### src/rtl/cfg_scan_loader.sv
// Configuration loader feeding the CLB scan chain: serializes handshaken words
// LSB-first onto scan_in and returns the bits leaving the chain tail as readback words.
`timescale 1ns/1ps
module cfg_scan_loader #(
    parameter int DATA_WIDTH = 8,
    parameter int CHAIN_LEN  = 29,
    parameter int CNT_WIDTH  = 16
) (
    input  logic                  clk,
    input  logic                  rst,
    input  logic                  start,
    input  logic [DATA_WIDTH-1:0] din,
    input  logic                  din_valid,
    output logic                  din_ready,
    output logic                  cfg_scan_out,
    output logic                  cfg_scan_en,
    input  logic                  cfg_scan_ret,
    output logic [DATA_WIDTH-1:0] rb_data,
    output logic                  rb_valid,
    output logic                  busy,
    output logic                  done
);

    localparam int IDX_W = $clog2(DATA_WIDTH + 1);
    localparam logic [CNT_WIDTH-1:0] LAST_BIT = CNT_WIDTH'(CHAIN_LEN - 1);
    localparam logic [CNT_WIDTH-1:0] FULL_CNT = CNT_WIDTH'(CHAIN_LEN);
    localparam logic [IDX_W-1:0]     LAST_IDX = IDX_W'(DATA_WIDTH - 1);

    typedef enum logic [1:0] {
        IDLE  = 2'd0,
        FETCH = 2'd1,
        SHIFT = 2'd2,
        DONE  = 2'd3
    } state_t;

    state_t                state;
    state_t                state_nxt;
    logic [CNT_WIDTH-1:0]  bit_cnt;
    logic [IDX_W-1:0]      word_idx;
    logic [DATA_WIDTH-1:0] word_sh;
    logic [DATA_WIDTH-1:0] rb_sh;
    logic [DATA_WIDTH-1:0] rb_cap;
    logic                  last_bit;
    logic                  word_end;

    // Bit counter holds at CHAIN_LEN instead of wrapping.
    function automatic logic [CNT_WIDTH-1:0] sat_inc(input logic [CNT_WIDTH-1:0] v);
        if (v >= FULL_CNT) begin
            return FULL_CNT;
        end
        return v + CNT_WIDTH'(1);
    endfunction

    assign last_bit = (bit_cnt == LAST_BIT);
    assign word_end = (word_idx == LAST_IDX);

    always_ff @(posedge clk) begin
        if (rst) begin
            state <= IDLE;
        end else begin
            state <= state_nxt;
        end
    end

    always_comb begin
        state_nxt    = state;
        din_ready    = 1'b0;
        cfg_scan_en  = 1'b0;
        cfg_scan_out = 1'b0;
        busy         = 1'b0;
        case (state)
            IDLE: begin
                if (start) begin
                    state_nxt = FETCH;
                end
            end
            FETCH: begin
                din_ready = 1'b1;
                busy      = 1'b1;
                if (din_valid) begin
                    state_nxt = SHIFT;
                end
            end
            SHIFT: begin
                cfg_scan_en  = 1'b1;
                cfg_scan_out = word_sh[0];
                busy         = 1'b1;
                // Chain end takes priority so a final partial word never refetches.
                if (last_bit) begin
                    state_nxt = DONE;
                end else if (word_end) begin
                    state_nxt = FETCH;
                end
            end
            DONE: begin
                state_nxt = IDLE;
            end
            default: begin
                state_nxt = IDLE;
            end
        endcase
    end

    // Tail bit lands at the current word position; everything else keeps its value.
    always_comb begin
        rb_cap = rb_sh;
        for (int i = 0; i < DATA_WIDTH; i++) begin
            if (word_idx == IDX_W'(i)) begin
                rb_cap[i] = cfg_scan_ret;
            end
        end
    end

    always_ff @(posedge clk) begin
        if (rst) begin
            bit_cnt  <= '0;
            word_idx <= '0;
            word_sh  <= '0;
            rb_sh    <= '0;
            rb_data  <= '0;
            rb_valid <= 1'b0;
            done     <= 1'b0;
        end else begin
            rb_valid <= 1'b0;
            case (state)
                IDLE: begin
                    if (start) begin
                        bit_cnt <= '0;
                        done    <= 1'b0;
                    end
                end
                FETCH: begin
                    if (din_valid) begin
                        word_sh  <= din;
                        word_idx <= '0;
                    end
                end
                SHIFT: begin
                    word_sh  <= word_sh >> 1;
                    bit_cnt  <= sat_inc(bit_cnt);
                    word_idx <= word_idx + IDX_W'(1);
                    if (last_bit || word_end) begin
                        rb_data  <= rb_cap;
                        rb_valid <= 1'b1;
                        rb_sh    <= '0;
                    end else begin
                        rb_sh <= rb_cap;
                    end
                end
                DONE: begin
                    done <= 1'b1;
                end
                default: begin
                end
            endcase
        end
    end

endmodule

### config.mk
export PLATFORM = ihp-sg13g2
export DESIGN_NAME = cfg_scan_loader
export DESIGN_NICKNAME = d
export VERILOG_FILES = /design/src/rtl/cfg_scan_loader.sv
export SDC_FILE = /design/constraint.sdc
export NUM_CORES = 1
export LEC_CHECK = 0
export ABC_CLOCK_PERIOD_IN_PS = 1370
export BUFFER_PORTS_ARGS = -buffer_cell sg13g2_buf_2
export CORE_MARGIN = 20
export CORE_UTILIZATION = 56
export CTS_BUF_LIST = sg13g2_buf_16
export DETAILED_ROUTE_END_ITERATION = 10
export HOLD_SLACK_MARGIN = 0.02
export PLACE_DENSITY = 0.81
export SYNTH_ARGS = -nofsm -noshare
export SYNTH_HDL_FRONTEND = slang
export SYNTH_SLANG_ARGS = --single-unit
### constraint.sdc
create_clock -name clk -period 1.37 [get_ports clk]
set_input_delay 0.0685 -clock clk [delete_from_list [all_inputs] [get_ports clk]]
set_output_delay 0.0685 -clock clk [all_outputs]
set_load 0.005 [all_outputs]
### ihp-sg13g2_excerpts/config.mk
# Some lines of ihp-sg13g2/config.mk
# A value set with ?= is a default, which the design's own settings replace.
export DONT_USE_CELLS += \
sg13g2_lgcp_1 \
sg13g2_sighold \
sg13g2_slgcp_1 \
sg13g2_dfrbp_2
export IO_PLACER_V ?= Metal2
export IO_PLACER_H ?= Metal3
export CORE_MARGIN ?= 17.5
export PLACE_DENSITY ?= 0.65
export MIN_ROUTING_LAYER    ?= Metal2
export MAX_ROUTING_LAYER    ?= Metal5
### ihp-sg13g2_excerpts/tech.lef
# Some lines of ihp-sg13g2/lef/sg13g2_tech.lef
LAYER Metal2
  TYPE ROUTING ;
  DIRECTION VERTICAL ;
  PITCH 0.48 ;
  WIDTH 0.20 ;
END Metal2
LAYER Metal3
  TYPE ROUTING ;
  DIRECTION HORIZONTAL ;
  PITCH 0.42 ;
  WIDTH 0.20 ;
END Metal3
LAYER Metal4
  TYPE ROUTING ;
  DIRECTION VERTICAL ;
  PITCH 0.48 ;
  WIDTH 0.20 ;
END Metal4
LAYER Metal5
  TYPE ROUTING ;
  DIRECTION HORIZONTAL ;
  PITCH 0.42 ;
  WIDTH 0.20 ;
END Metal5
# Some lines of ihp-sg13g2/lef/sg13g2_stdcell.lef
SITE CoreSite
  CLASS CORE ;
  SIZE 0.48 BY 3.78 ;
END CoreSite
### ihp-sg13g2_excerpts/setRC.tcl
# Some lines of ihp-sg13g2/setRC.tcl
# kohm/um and pF/um, for estimates until the routed wires are extracted.
set_layer_rc -layer Metal2 -resistance 2.53519E-03 -capacitance 1.69121E-04
set_layer_rc -layer Metal3 -resistance 1.54329E-03 -capacitance 1.82832E-04
set_layer_rc -layer Metal4 -resistance 6.31424E-04 -capacitance 1.66454E-04
set_layer_rc -layer Metal5 -resistance 6.84051E-04 -capacitance 8.57431E-05
set_wire_rc -signal -resistance 2.07259E-03 -capacitance 1.73072E-04
set_wire_rc -clock -resistance 2.48603E-03 -capacitance 1.44812E-04
### ihp-sg13g2_excerpts/cells.lib
/* An excerpt, not the whole library; the values are those that the flow read. It holds, for a
   selection of cell families, the type with the most total area after synthesis of run 1. It also
   covers part of the worst setup path after layout of run 1. Delay tables are given for some arcs
   of that path, cut to the rows and columns near its slews and loads. Where several tables fit an
   arc's edges, the slowest sets its delay; tables that set no delay on this path are left out.
   Further tables are examples, with their first few index points only. Everything else is left out.
   */
/* ihp-sg13g2/lib/sg13g2_stdcell_typ_1p20V_25C.lib */
library (sg13g2_stdcell_typ_1p20V_25C) {
  delay_model : table_lookup;
  capacitive_load_unit (1,pf);
  leakage_power_unit : "1pW";
  time_unit : "1ns";
  voltage_unit : "1V";
  input_threshold_pct_fall : 50;
  input_threshold_pct_rise : 50;
  nom_temperature : 25;
  nom_voltage : 1.2;
  output_threshold_pct_fall : 50;
  output_threshold_pct_rise : 50;
  slew_lower_threshold_pct_fall : 20;
  slew_lower_threshold_pct_rise : 20;
  slew_upper_threshold_pct_fall : 80;
  slew_upper_threshold_pct_rise : 80;
  operating_conditions (sg13g2_stdcell_typ_1p20V_25C) {
    process : 1;
    temperature : 25;
    voltage : 1.2;
  }
  power_lut_template (POWER_7x7ds1) {
    variable_1 : input_transition_time;
    variable_2 : total_output_net_capacitance;
  }
  lu_table_template (TIMING_DELAY_7x7ds1) {
    variable_1 : input_net_transition;
    variable_2 : total_output_net_capacitance;
  }
  power_lut_template (passive_POWER_7x1ds1) {
    variable_1 : input_transition_time;
  }
  cell (sg13g2_a22oi_1) {
    area : 10.8486;
    pin (Y) {
      direction : "output";
      function : "!((A1*A2)+(B1*B2))";
      max_capacitance : 0.3;
      timing () {
        related_pin : "B1";
        timing_sense : negative_unate;
        timing_type : combinational;
        when : "(A1 * !A2)";
        cell_rise (TIMING_DELAY_7x7ds1) {
          index_1 ("0.0966, 0.174");
          index_2 ("0.001, 0.0234");
          values ( \
            "0.0875936, 0.225227", \
            "0.108453, 0.259634" \
          );
        }
      }
    }
    pin (A1) {
      direction : "input";
      capacitance : 0.00310361;
    }
    pin (A2) {
      direction : "input";
      capacitance : 0.00309569;
    }
    pin (B1) {
      direction : "input";
      capacitance : 0.00303787;
    }
    pin (B2) {
      direction : "input";
      capacitance : 0.00301539;
    }
  }
  cell (sg13g2_and2_1) {
    area : 9.072;
    pin (X) {
      direction : "output";
      function : "(A*B)";
      max_capacitance : 0.3;
      timing () {
        related_pin : "A";
        timing_sense : positive_unate;
        timing_type : combinational;
        cell_fall (TIMING_DELAY_7x7ds1) {
          index_1 ("0.0966, 0.174");
          index_2 ("0.0234, 0.039");
          values ( \
            "0.147249, 0.182314", \
            "0.169767, 0.205039" \
          );
        }
      }
    }
    pin (A) {
      direction : "input";
      capacitance : 0.00254256;
    }
    pin (B) {
      direction : "input";
      capacitance : 0.00253612;
    }
  }
  cell (sg13g2_buf_1) {
    area : 7.2576;
    pin (X) {
      direction : "output";
      function : "A";
      max_capacitance : 0.3;
      timing () {
        related_pin : "A";
        timing_sense : positive_unate;
        timing_type : combinational;
        cell_rise (TIMING_DELAY_7x7ds1) {
          index_1 ("0.0186, 0.0966");
          index_2 ("0.001, 0.0234, 0.039");
          values ( \
            "0.0497009, 0.115315, 0.158891", \
            "0.0829743, 0.149228, 0.192875" \
          );
        }
      }
    }
    pin (A) {
      direction : "input";
      capacitance : 0.00226339;
    }
  }
  cell (sg13g2_dfrbpq_1) {
    area : 48.9888;
    cell_leakage_power : 510.516;
    pin (Q) {
      direction : "output";
      function : "IQ";
      max_capacitance : 0.3;
      timing () {
        related_pin : "CLK";
        timing_sense : non_unate;
        timing_type : rising_edge;
        cell_fall (TIMING_DELAY_7x7ds1) {
          index_1 ("0.0186, 0.0966");
          index_2 ("0.001, 0.0234, 0.039, 0.0648");
          values ( \
            "0.154285, 0.209118, 0.243731, 0.300859", \
            "0.191894, 0.246853, 0.281603, 0.338701" \
          );
        }
      }
    }
    pin (CLK) {
      direction : "input";
      capacitance : 0.00276968;
      internal_power () {
        rise_power (passive_POWER_7x1ds1) {
          index_1 ("0.0186, 0.0966, 0.174");
          values ( \
            "0.0110468, 0.0106605, 0.0106869" \
          );
        }
      }
    }
    pin (D) {
      direction : "input";
      capacitance : 0.00141962;
    }
    pin (RESET_B) {
      direction : "input";
      capacitance : 0.00508666;
    }
    ff (IQ,IQN) {
      clear : "RESET_B'";
      clocked_on : "CLK";
      next_state : "D";
    }
  }
  cell (sg13g2_nor3_1) {
    area : 9.072;
    cell_leakage_power : 95.0841;
    pin (Y) {
      direction : "output";
      function : "!(A+B+C)";
      max_capacitance : 0.3;
      internal_power () {
        related_pin : "C";
        rise_power (POWER_7x7ds1) {
          index_1 ("0.0186, 0.0966, 0.174");
          index_2 ("0.001, 0.0234");
          values ( \
            "0.00333837, 0.00370559", \
            "0.00318666, 0.00346449", \
            "0.00331901, 0.00340182" \
          );
        }
      }
    }
    pin (A) {
      direction : "input";
      capacitance : 0.00301098;
    }
    pin (B) {
      direction : "input";
      capacitance : 0.00302226;
    }
    pin (C) {
      direction : "input";
      capacitance : 0.00289876;
    }
  }
  cell (sg13g2_o21ai_1) {
    area : 9.072;
    cell_leakage_power : 126.64;
    pin (Y) {
      direction : "output";
      function : "!((A1+A2)*B1)";
      max_capacitance : 0.3;
      timing () {
        related_pin : "A2";
        timing_sense : negative_unate;
        timing_type : combinational;
        cell_rise (TIMING_DELAY_7x7ds1) {
          index_1 ("0.0186, 0.0966, 0.174");
          index_2 ("0.001, 0.0234");
          values ( \
            "0.0584838, 0.216364", \
            "0.0878974, 0.251992", \
            "0.108542, 0.286795" \
          );
        }
      }
      timing () {
        related_pin : "B1";
        timing_sense : negative_unate;
        timing_type : combinational;
        when : "(!A1 * A2)";
        cell_fall (TIMING_DELAY_7x7ds1) {
          index_1 ("0.0966, 0.174");
          index_2 ("0.001, 0.0234, 0.039");
          values ( \
            "0.0513187, 0.164905, 0.230136", \
            "0.0623565, 0.198658, 0.268314" \
          );
        }
      }
    }
    pin (A1) {
      direction : "input";
      capacitance : 0.00337155;
    }
    pin (A2) {
      direction : "input";
      capacitance : 0.0033406;
    }
    pin (B1) {
      direction : "input";
      capacitance : 0.00320963;
    }
  }
}
======== Cells and area after synthesis of run 1, for the excerpt's cell types ========
instances and area
  cell type         number  area of all instances (µm²)
  dfrbpq_1          37      1812.6
  nor3_1            30      272.2
  o21ai_1           19      172.4
  and2_1            5       45.4
  buf_1             5       36.3
  a22oi_1           3       32.5
  other types (22)  129     1282.8
  all cells         228     3654.1

======== Worst setup path after layout of run 1, arc by arc ========
Loads are pin plus wire capacitance. Wire resistance can move a delay away from a plain table lookup.
launch
  kind .................................... register to register
  launch clock arrival .................... 0.1589 ns
arcs
  cell type  arc       transitions   wire delay to the input (ns)  slew at the input (ns)  load capacitance (pF)  cell delay (ns)
  dfrbpq_1   CLK -> Q  rise -> fall  0.0000                        0.0219                  0.0349                 0.2358
  and2_1     A -> X    fall -> fall  0.0007                        0.1121                  0.0336                 0.1745
  a22oi_1    B1 -> Y   fall -> rise  0.0005                        0.1104                  0.0180                 0.1978
  buf_2      A -> X    rise -> rise  0.0003                        0.1878                  0.0351                 0.1748
  buf_1      A -> X    rise -> rise  0.0007                        0.0839                  0.0279                 0.1561
  o21ai_1    B1 -> Y   rise -> fall  0.0002                        0.1198                  0.0096                 0.1009
  o21ai_1    A2 -> Y   fall -> rise  0.0002                        0.0807                  0.0030                 0.0968
at the end point
  arrival ................................. 1.2981 ns
  required time ........................... 1.3949 ns
  setup slack ............................. 0.0968 ns

==> results of run 1 <==
==> area by class of cell <==
type / count / area [sq um] / area share, %
multi-input cells: 163 / 1613 / 35.35
clock buffers: 9 / 408.2 / 8.946
tie cells: 37 / 268.5 / 5.885
inverters: 12 / 67.13 / 1.471
clock inverters: 3 / 16.33 / 0.3579
flip-flops and latches: 37 / 1813 / 39.72
repair buffers: 45 / 377.4 / 8.270
==> metal layers <==
metal / part of all wire [%] / GRT usage (%) / up-vias
Metal1: - / - / 945
Metal2: 51 / 16.99 / 769
Metal3: 45 / 10.06 / 46
Metal4: 3.5 / 0 / 2
Metal5: 0.062 / 0 / -
==> flip-flops by register name, indices dropped and copies added, names as in the netlist <==
name	count
done	1
word_idx	4
word_sh	8
rb_data	8
state	2
bit_cnt	5
rb_valid	1
rb_sh	8
==> stage by stage <==
stage               hold WS, ps  cells  cell area [sq um]  power [uW]  worst slack, ps
finish                    87.81    306               4563        2989            96.81
global route              91.84    306               4563        3070           0.3468
CTS                       76.97    306               4558        3001            81.38
detailed placement        250.0    294               4133        1679            99.14
global placement          249.1    294               4133        1674            110.4
floorplan                 190.2    264               3915        1633            401.4
==> cells by family after synthesis <==
| family | count (synthesis) | synth area share [%] |
|---|---|---|
| multiplexers | 8 | 3.972 |
| XOR/XNOR | 1 | 0.3972 |
| buffers and inverters | 27 | 6.157 |
| AND/OR/NAND/NOR | 111 | 28.50 |
| AO/OA/AOI/OAI | 43 | 11.17 |
| flip-flops | 37 | 49.60 |
| other | 1 | 0.1986 |
==> cells in the final DEF (no fill, tap or decap), types with 5 or more instances in the layout <==
| master | count |
|---|---|
| and2_1 | 5 |
| buf_2 | 28 |
| a21oi_1 | 18 |
| nor4_1 | 9 |
| nor2_1 | 24 |
| nand3b_1 | 8 |
| nor3_1 | 30 |
| inv_1 | 14 |
| tiehi | 37 |
| dfrbpq_1 | 37 |
| nand2_1 | 9 |
| and3_1 | 9 |
| mux2_1 | 8 |
| o21ai_1 | 19 |
| buf_1 | 17 |
| nand3_1 | 6 |
| buf_16 | 9 |
==> where the power goes <==
group / internal [uW] / switching, uW / total [uW]
registers: 1510 / 15.9 / 1520
logic: 61.9 / 89.9 / 152
clock network: 959 / 356 / 1320
total: 2530 / 462 / 2990
==> worst min-delay path by stage <==
stage | endpoint | slack [ps]
3_5_place_dp | rb_sh[0] | 250
5_1_grt | rb_sh[0] | 90
4_1_cts | rb_sh[0] | 80
2_1_floorplan | state[1] | 190
6_report | rb_sh[0] | 90
3_3_place_gp | rb_sh[0] | 250
==> impl_metrics.py, run 1 <==
metrics = {
    "outcome": {
        "outcome": "completed",
    },
    "setup_path": {
        "crit_top_cell": "o21ai_1",
        "cp_top_family": "compound AO/OA/AOI/OAI gates",
        "worstPathArrival_ps": 1300,
        "worst-r2r-cell-count": 6,
        "startpoint_type": "flip-flop",
        "cp.buffers_inverters": 2,
        "cp_max_fo": 8,
        "critPathMaxStageDelay_ps": 240,
        "crit_slowest_cell": "dfrbpq_1",
        "crit_type": "flip-flop to flip-flop",
        "path_cells": "and2_1 -> a22oi_1 -> buf_2 -> buf_1 -> o21ai_1 -> o21ai_1",
        "critical_path.endpoint_type": "flip-flop",
        "startpoint": "word_idx[1]",
        "required_ps": 1390,
        "reg2reg_slack_ps": 100,
        "r2r_start": "word_idx[1]",
        "crit_path_end": "rb_sh[5]",
        "crit_cells": 6,
        "reg2reg_to": "rb_sh[5]",
    },
    "run": {
        "maxCapViolations": 0,
    },
    "synthesis": {
        "synthTopCellsByCount": "37 x dfrbpq_1, 30 x nor3_1, 24 x nor2_1, 19 x o21ai_1, 18 x a21oi_1",
        "yosys.area.top_type": "dfrbpq_1",
        "synth_area_sq_mm": 0.003654,
        "yosys_most_used_dff": "dfrbpq_1",
        "yosys_warnings": 1,
        "synth_area_leaders": "dfrbpq_1 50%, nor3_1 7.4%, nor2_1 4.8%",
        "yosys.cell_types.count": 28,
        "synth_area_per_cell_sq_um": 16.03,
        "yosysMostFrequentCell": "dfrbpq_1",
        "netlist_instances": 228,
        "synth_seq_area_share_pct": 49.60,
        "ys_seq_elements": 37,
        "synth_top_area_share_pct": 49.60,
    },
    "timing": {
        "slew_headroom_pct": 85.60,
        "finalSetupViolCount": 0,
        "slew_violations": 0,
        "rsz0062_at_grt": "no",
        "fmax_mhz": 785.4,
        "tightest_slew_ps": 361.1,
        "drv_fanout": 0,
        "fin_crit_sh_pct": 92.93,
        "fin_setup_tns_ps": 0,
        "finalClockSkew_ps": 1.992,
        "layout_min_cycle_time_ps": 1273,
        "hold_viol": 0,
    },
    "detailed_routing": {
        "dr.pass1.iters": 4,
        "wl_metal3_microns": 2927,
        "wl_metal2_microns": 3321,
        "routed_via_density": 5.758,
        "wire_per_inst_microns": 21.18,
        "ant_nets": 0,
        "vias": 1762,
        "wirelength_microns": 6482,
        "wl_metal4_microns": 228,
        "drt_iter0_drc": 63,
        "drc": 0,
    },
    "min_path": {
        "worstHoldStart": "rst",
        "hp-class": "input pin to flip-flop",
        "whs_path_depth": 2,
    },
    "finish": {
        "n_fill_cell": 269,
        "syn2layout_area_growth_pct": 24.88,
        "final_nets": 318,
        "utilization_pct": 75.30,
        "diodes": 0,
        "layout-drive-gt1-share_pct": 13.07,
    },
    "clock_tree": {
        "hold_buffers": 0,
        "cts_resized": 0,
        "clock_latency_ps": 160,
        "cts_buffer_depth": 2,
        "cts-root-buf": "buf_16",
        "tritoncts": "done",
        "cts_sinks": 37,
        "htreeDepth": 3,
        "cts.clk_slew.worst_paths_ps": 20,
        "cts_made_buffers": 9,
        "cts_setup_buffers": 0,
    },
    "global_routing": {
        "grt_pass1_vias": 1774,
        "gr-total-overflow": 0,
        "track_usage_pct": 6.544,
        "grt_max_degree": 9,
        "grt_pass1_wl_microns": 10260,
        "antenna_found_initial": 0,
    },
    "power_and_ir_drop": {
        "ir_drop_mv": 5.158,
        "pwr_density_cell_mw_per_mm2": 654.9,
        "p_leak_uw": 0.1217,
    },
    "place": {
        "portBuffers": 26,
        "dpl.hpwl_microns": 4863,
        "gp_congestion": 0.4830,
    },
    "floorplan": {
        "start_util_pct": 60.30,
        "rows": 20,
        "dieHeight_microns": 120.8,
        "fp.dieW_microns": 120.8,
        "die_area_sq_mm": 0.01459,
        "n_tap_cell": 0,
        "pin_count": 27,
        "coreArea_sq_mm": 0.006060,
    },
}
Power figures use the tool's default switching activity.
==> run 2, diff against run 1 <==
--- a/config.mk
+++ b/config.mk
@@ -15,2 +15,3 @@
 export PLACE_DENSITY = 0.81
+export SKIP_LAST_GASP = 1
 export SYNTH_ARGS = -nofsm -noshare
==> constraint.sdc (replaced) <==
create_clock -name clk -period 1.37 [get_ports clk]
set_input_delay 0.137 -clock clk [delete_from_list [all_inputs] [get_ports clk]]
set_output_delay 0.137 -clock clk [all_outputs]
set_load 0.005 [all_outputs]
==> run 2 against run 1 <==
- count of clock-buffer cells in the layout unchanged
- worst setup slack got worse by 28 ps
- hold slack improved by 130 ps
- cell count increased by 0.98%
- utilization increased by 0.36 points
- critical path depth unchanged
- wire length increased by 2.1%
- non-clock buffer count increased by 3
- critical path type unchanged
- critical endpoint is now rb_sh[4]
- largest power group unchanged
==> impl_metrics.py, run 2 (synthesis gave the netlist of run 1 again) <==
metrics = {
    "floorplan": {
        "rows": 20,
        "start_util_pct": 60.30,
        "dieHeight_microns": 120.8,
        "n_tap_cell": 0,
        "pin_count": 27,
        "coreArea_sq_mm": 0.006060,
        "die_area_sq_mm": 0.01459,
        "fp.dieW_microns": 120.8,
    },
    "setup_path": {
        "startpoint_type": "flip-flop",
        "cp.buffers_inverters": 2,
        "crit_cells": 6,
        "crit_type": "flip-flop to flip-flop",
        "worstPathArrival_ps": 1310,
        "required_ps": 1380,
        "critPathMaxStageDelay_ps": 220,
        "cp_top_family": "compound AO/OA/AOI/OAI gates",
        "path_cells": "and2_1 -> a22oi_1 -> buf_2 -> buf_1 -> o21ai_1 -> o21ai_1",
        "crit_slowest_cell": "dfrbpq_1",
        "r2r_start": "word_idx[2]",
        "critical_path.endpoint_type": "flip-flop",
        "reg2reg_slack_ps": 70,
        "crit_top_cell": "o21ai_1",
        "startpoint": "word_idx[2]",
        "cp_max_fo": 8,
        "worst-r2r-cell-count": 6,
    },
    "detailed_routing": {
        "wl_metal4_microns": 212,
        "wire_per_inst_microns": 21.41,
        "dr.pass1.iters": 4,
        "ant_nets": 0,
        "wl_metal3_microns": 2907,
        "routed_via_density": 5.589,
        "drc": 0,
        "wirelength_microns": 6615,
        "vias": 1727,
        "drt_iter0_drc": 99,
        "wl_metal2_microns": 3495,
    },
    "clock_tree": {
        "cts_made_buffers": 9,
        "tritoncts": "done",
        "clock_latency_ps": 160,
        "cts_buffer_depth": 2,
        "htreeDepth": 3,
        "cts-root-buf": "buf_16",
        "cts.clk_slew.worst_paths_ps": 20,
        "cts_sinks": 37,
    },
    "timing": {
        "rsz0062_at_grt": "yes",
        "slew_headroom_pct": 86.84,
        "layout_min_cycle_time_ps": 1301,
        "slew_violations": 0,
        "fmax_mhz": 768.5,
        "fin_crit_sh_pct": 94.97,
        "drv_fanout": 0,
        "finalClockSkew_ps": 2.454,
        "tightest_slew_ps": 329.9,
        "finalSetupViolCount": 0,
        "hold_viol": 0,
    },
    "power_and_ir_drop": {
        "seqPwrFrac_pct": 51.0,
        "switching_share_pct": 15.42,
        "pwr-share-clk_pct": 43.9,
        "p_leak_uw": 0.1208,
        "power.switching_uw": 460.7,
        "p_total_uw": 2988,
        "p_int_uw": 2527,
        "ir_drop_mv": 3.570,
        "pwr_density_cell_mw_per_mm2": 651.6,
        "combinationalPowerShare_pct": 5.1,
    },
    "min_path": {
        "whs_path_depth": 3,
        "worstHoldStart": "start",
        "hp-class": "input pin to flip-flop",
    },
    "global_routing": {
        "antenna_found_initial": 0,
        "grt_max_degree": 9,
        "track_usage_pct": 6.881,
        "grt_pass1_vias": 1855,
        "gr-total-overflow": 0,
        "grt_pass1_wl_microns": 11110,
    },
    "finish": {
        "stdcell_count": 309,
        "final_cell_mix": "37 x dfrbpq_1, 37 x tiehi, 30 x nor3_1, 27 x buf_2, 24 x nor2_1",
        "n_fill_cell": 265,
        "syn2layout_area_growth_pct": 25.47,
        "fin_area_sq_mm": 0.004585,
        "reg.largest.list": "rb_data (8), rb_sh (8), word_sh (8)",
        "utilization_pct": 75.66,
        "final_nets": 321,
        "layout-drive-gt1-share_pct": 12.62,
        "diodes": 0,
    },
    "outcome": {
        "outcome": "completed",
    },
    "place": {
        "portBuffers": 26,
        "dpl.hpwl_microns": 4883,
        "gp_congestion": 0.4834,
        "place_area_sq_mm": 0.004139,
        "place_inst": 295,
    },
    "run": {
        "maxCapViolations": 0,
    },
}
[run 2: changes by cell type in the layout (fill, tap and decap cells not counted), sizes merged]
cell and delta:
buf +3
[run 2: worst min-delay path, cell delays in order]
cell and delay [ps]:
buf_2 70, nand2_1 50, a221oi_1 80
[run 2: layer usage]
layer	share of wire [%]	track usage, %	vias to the layer above
Metal5	0	0	-
Metal4	3.2	0	0
Metal2	53	18.12	743
Metal3	44	10.38	34
Metal1	-	-	950
[run 2: final cells by class]
cell class | count | area (sq um) | area share [%]
Clock buffer | 9 | 408.2 | 8.904
Clock inverter | 3 | 16.33 | 0.3562
Inverter | 12 | 67.13 | 1.464
Multi-Input combinational cell | 163 | 1615 | 35.22
Sequential cell | 37 | 1813 | 39.53
Tie cell | 37 | 268.5 | 5.857
Timing Repair Buffer | 48 | 397.4 | 8.666
[run 2: final timing paths]
path	endpoint
worst min-delay path	state[1]
worst max-delay path	rb_sh[4]
worst max register to register	rb_sh[4]
worst min register to register	rb_sh[7]
[run 2: power groups by stage]
stage	registers, uW	clock network [uW]	logic [uW]
final	1520	1310	153
after global routing	1530	1370	176
after CTS	1520	1320	150
after detailed placement	1530	0	148
after global placement	1530	0	143
after floorplan	1530	0	106
[run 2: metrics by stage]
stage	worst slack [ps]	setup TNS [ps]	hold WS (ps)
final	68.84	0	218.3
after global routing	-56.71	-77.24	229.4
after CTS	19.65	0	206.2
after detailed placement	112.1	0	279.4
after global placement	111.8	0	281.5
after floorplan	401.4	0	258.7
[run 2: repair_timing]
action                                  in CTS  in global routing
hold buffers                                 0                  0
gates resized for setup                      0                  2
endpoints found under the setup margin       0                  9
setup buffers                                0                  2
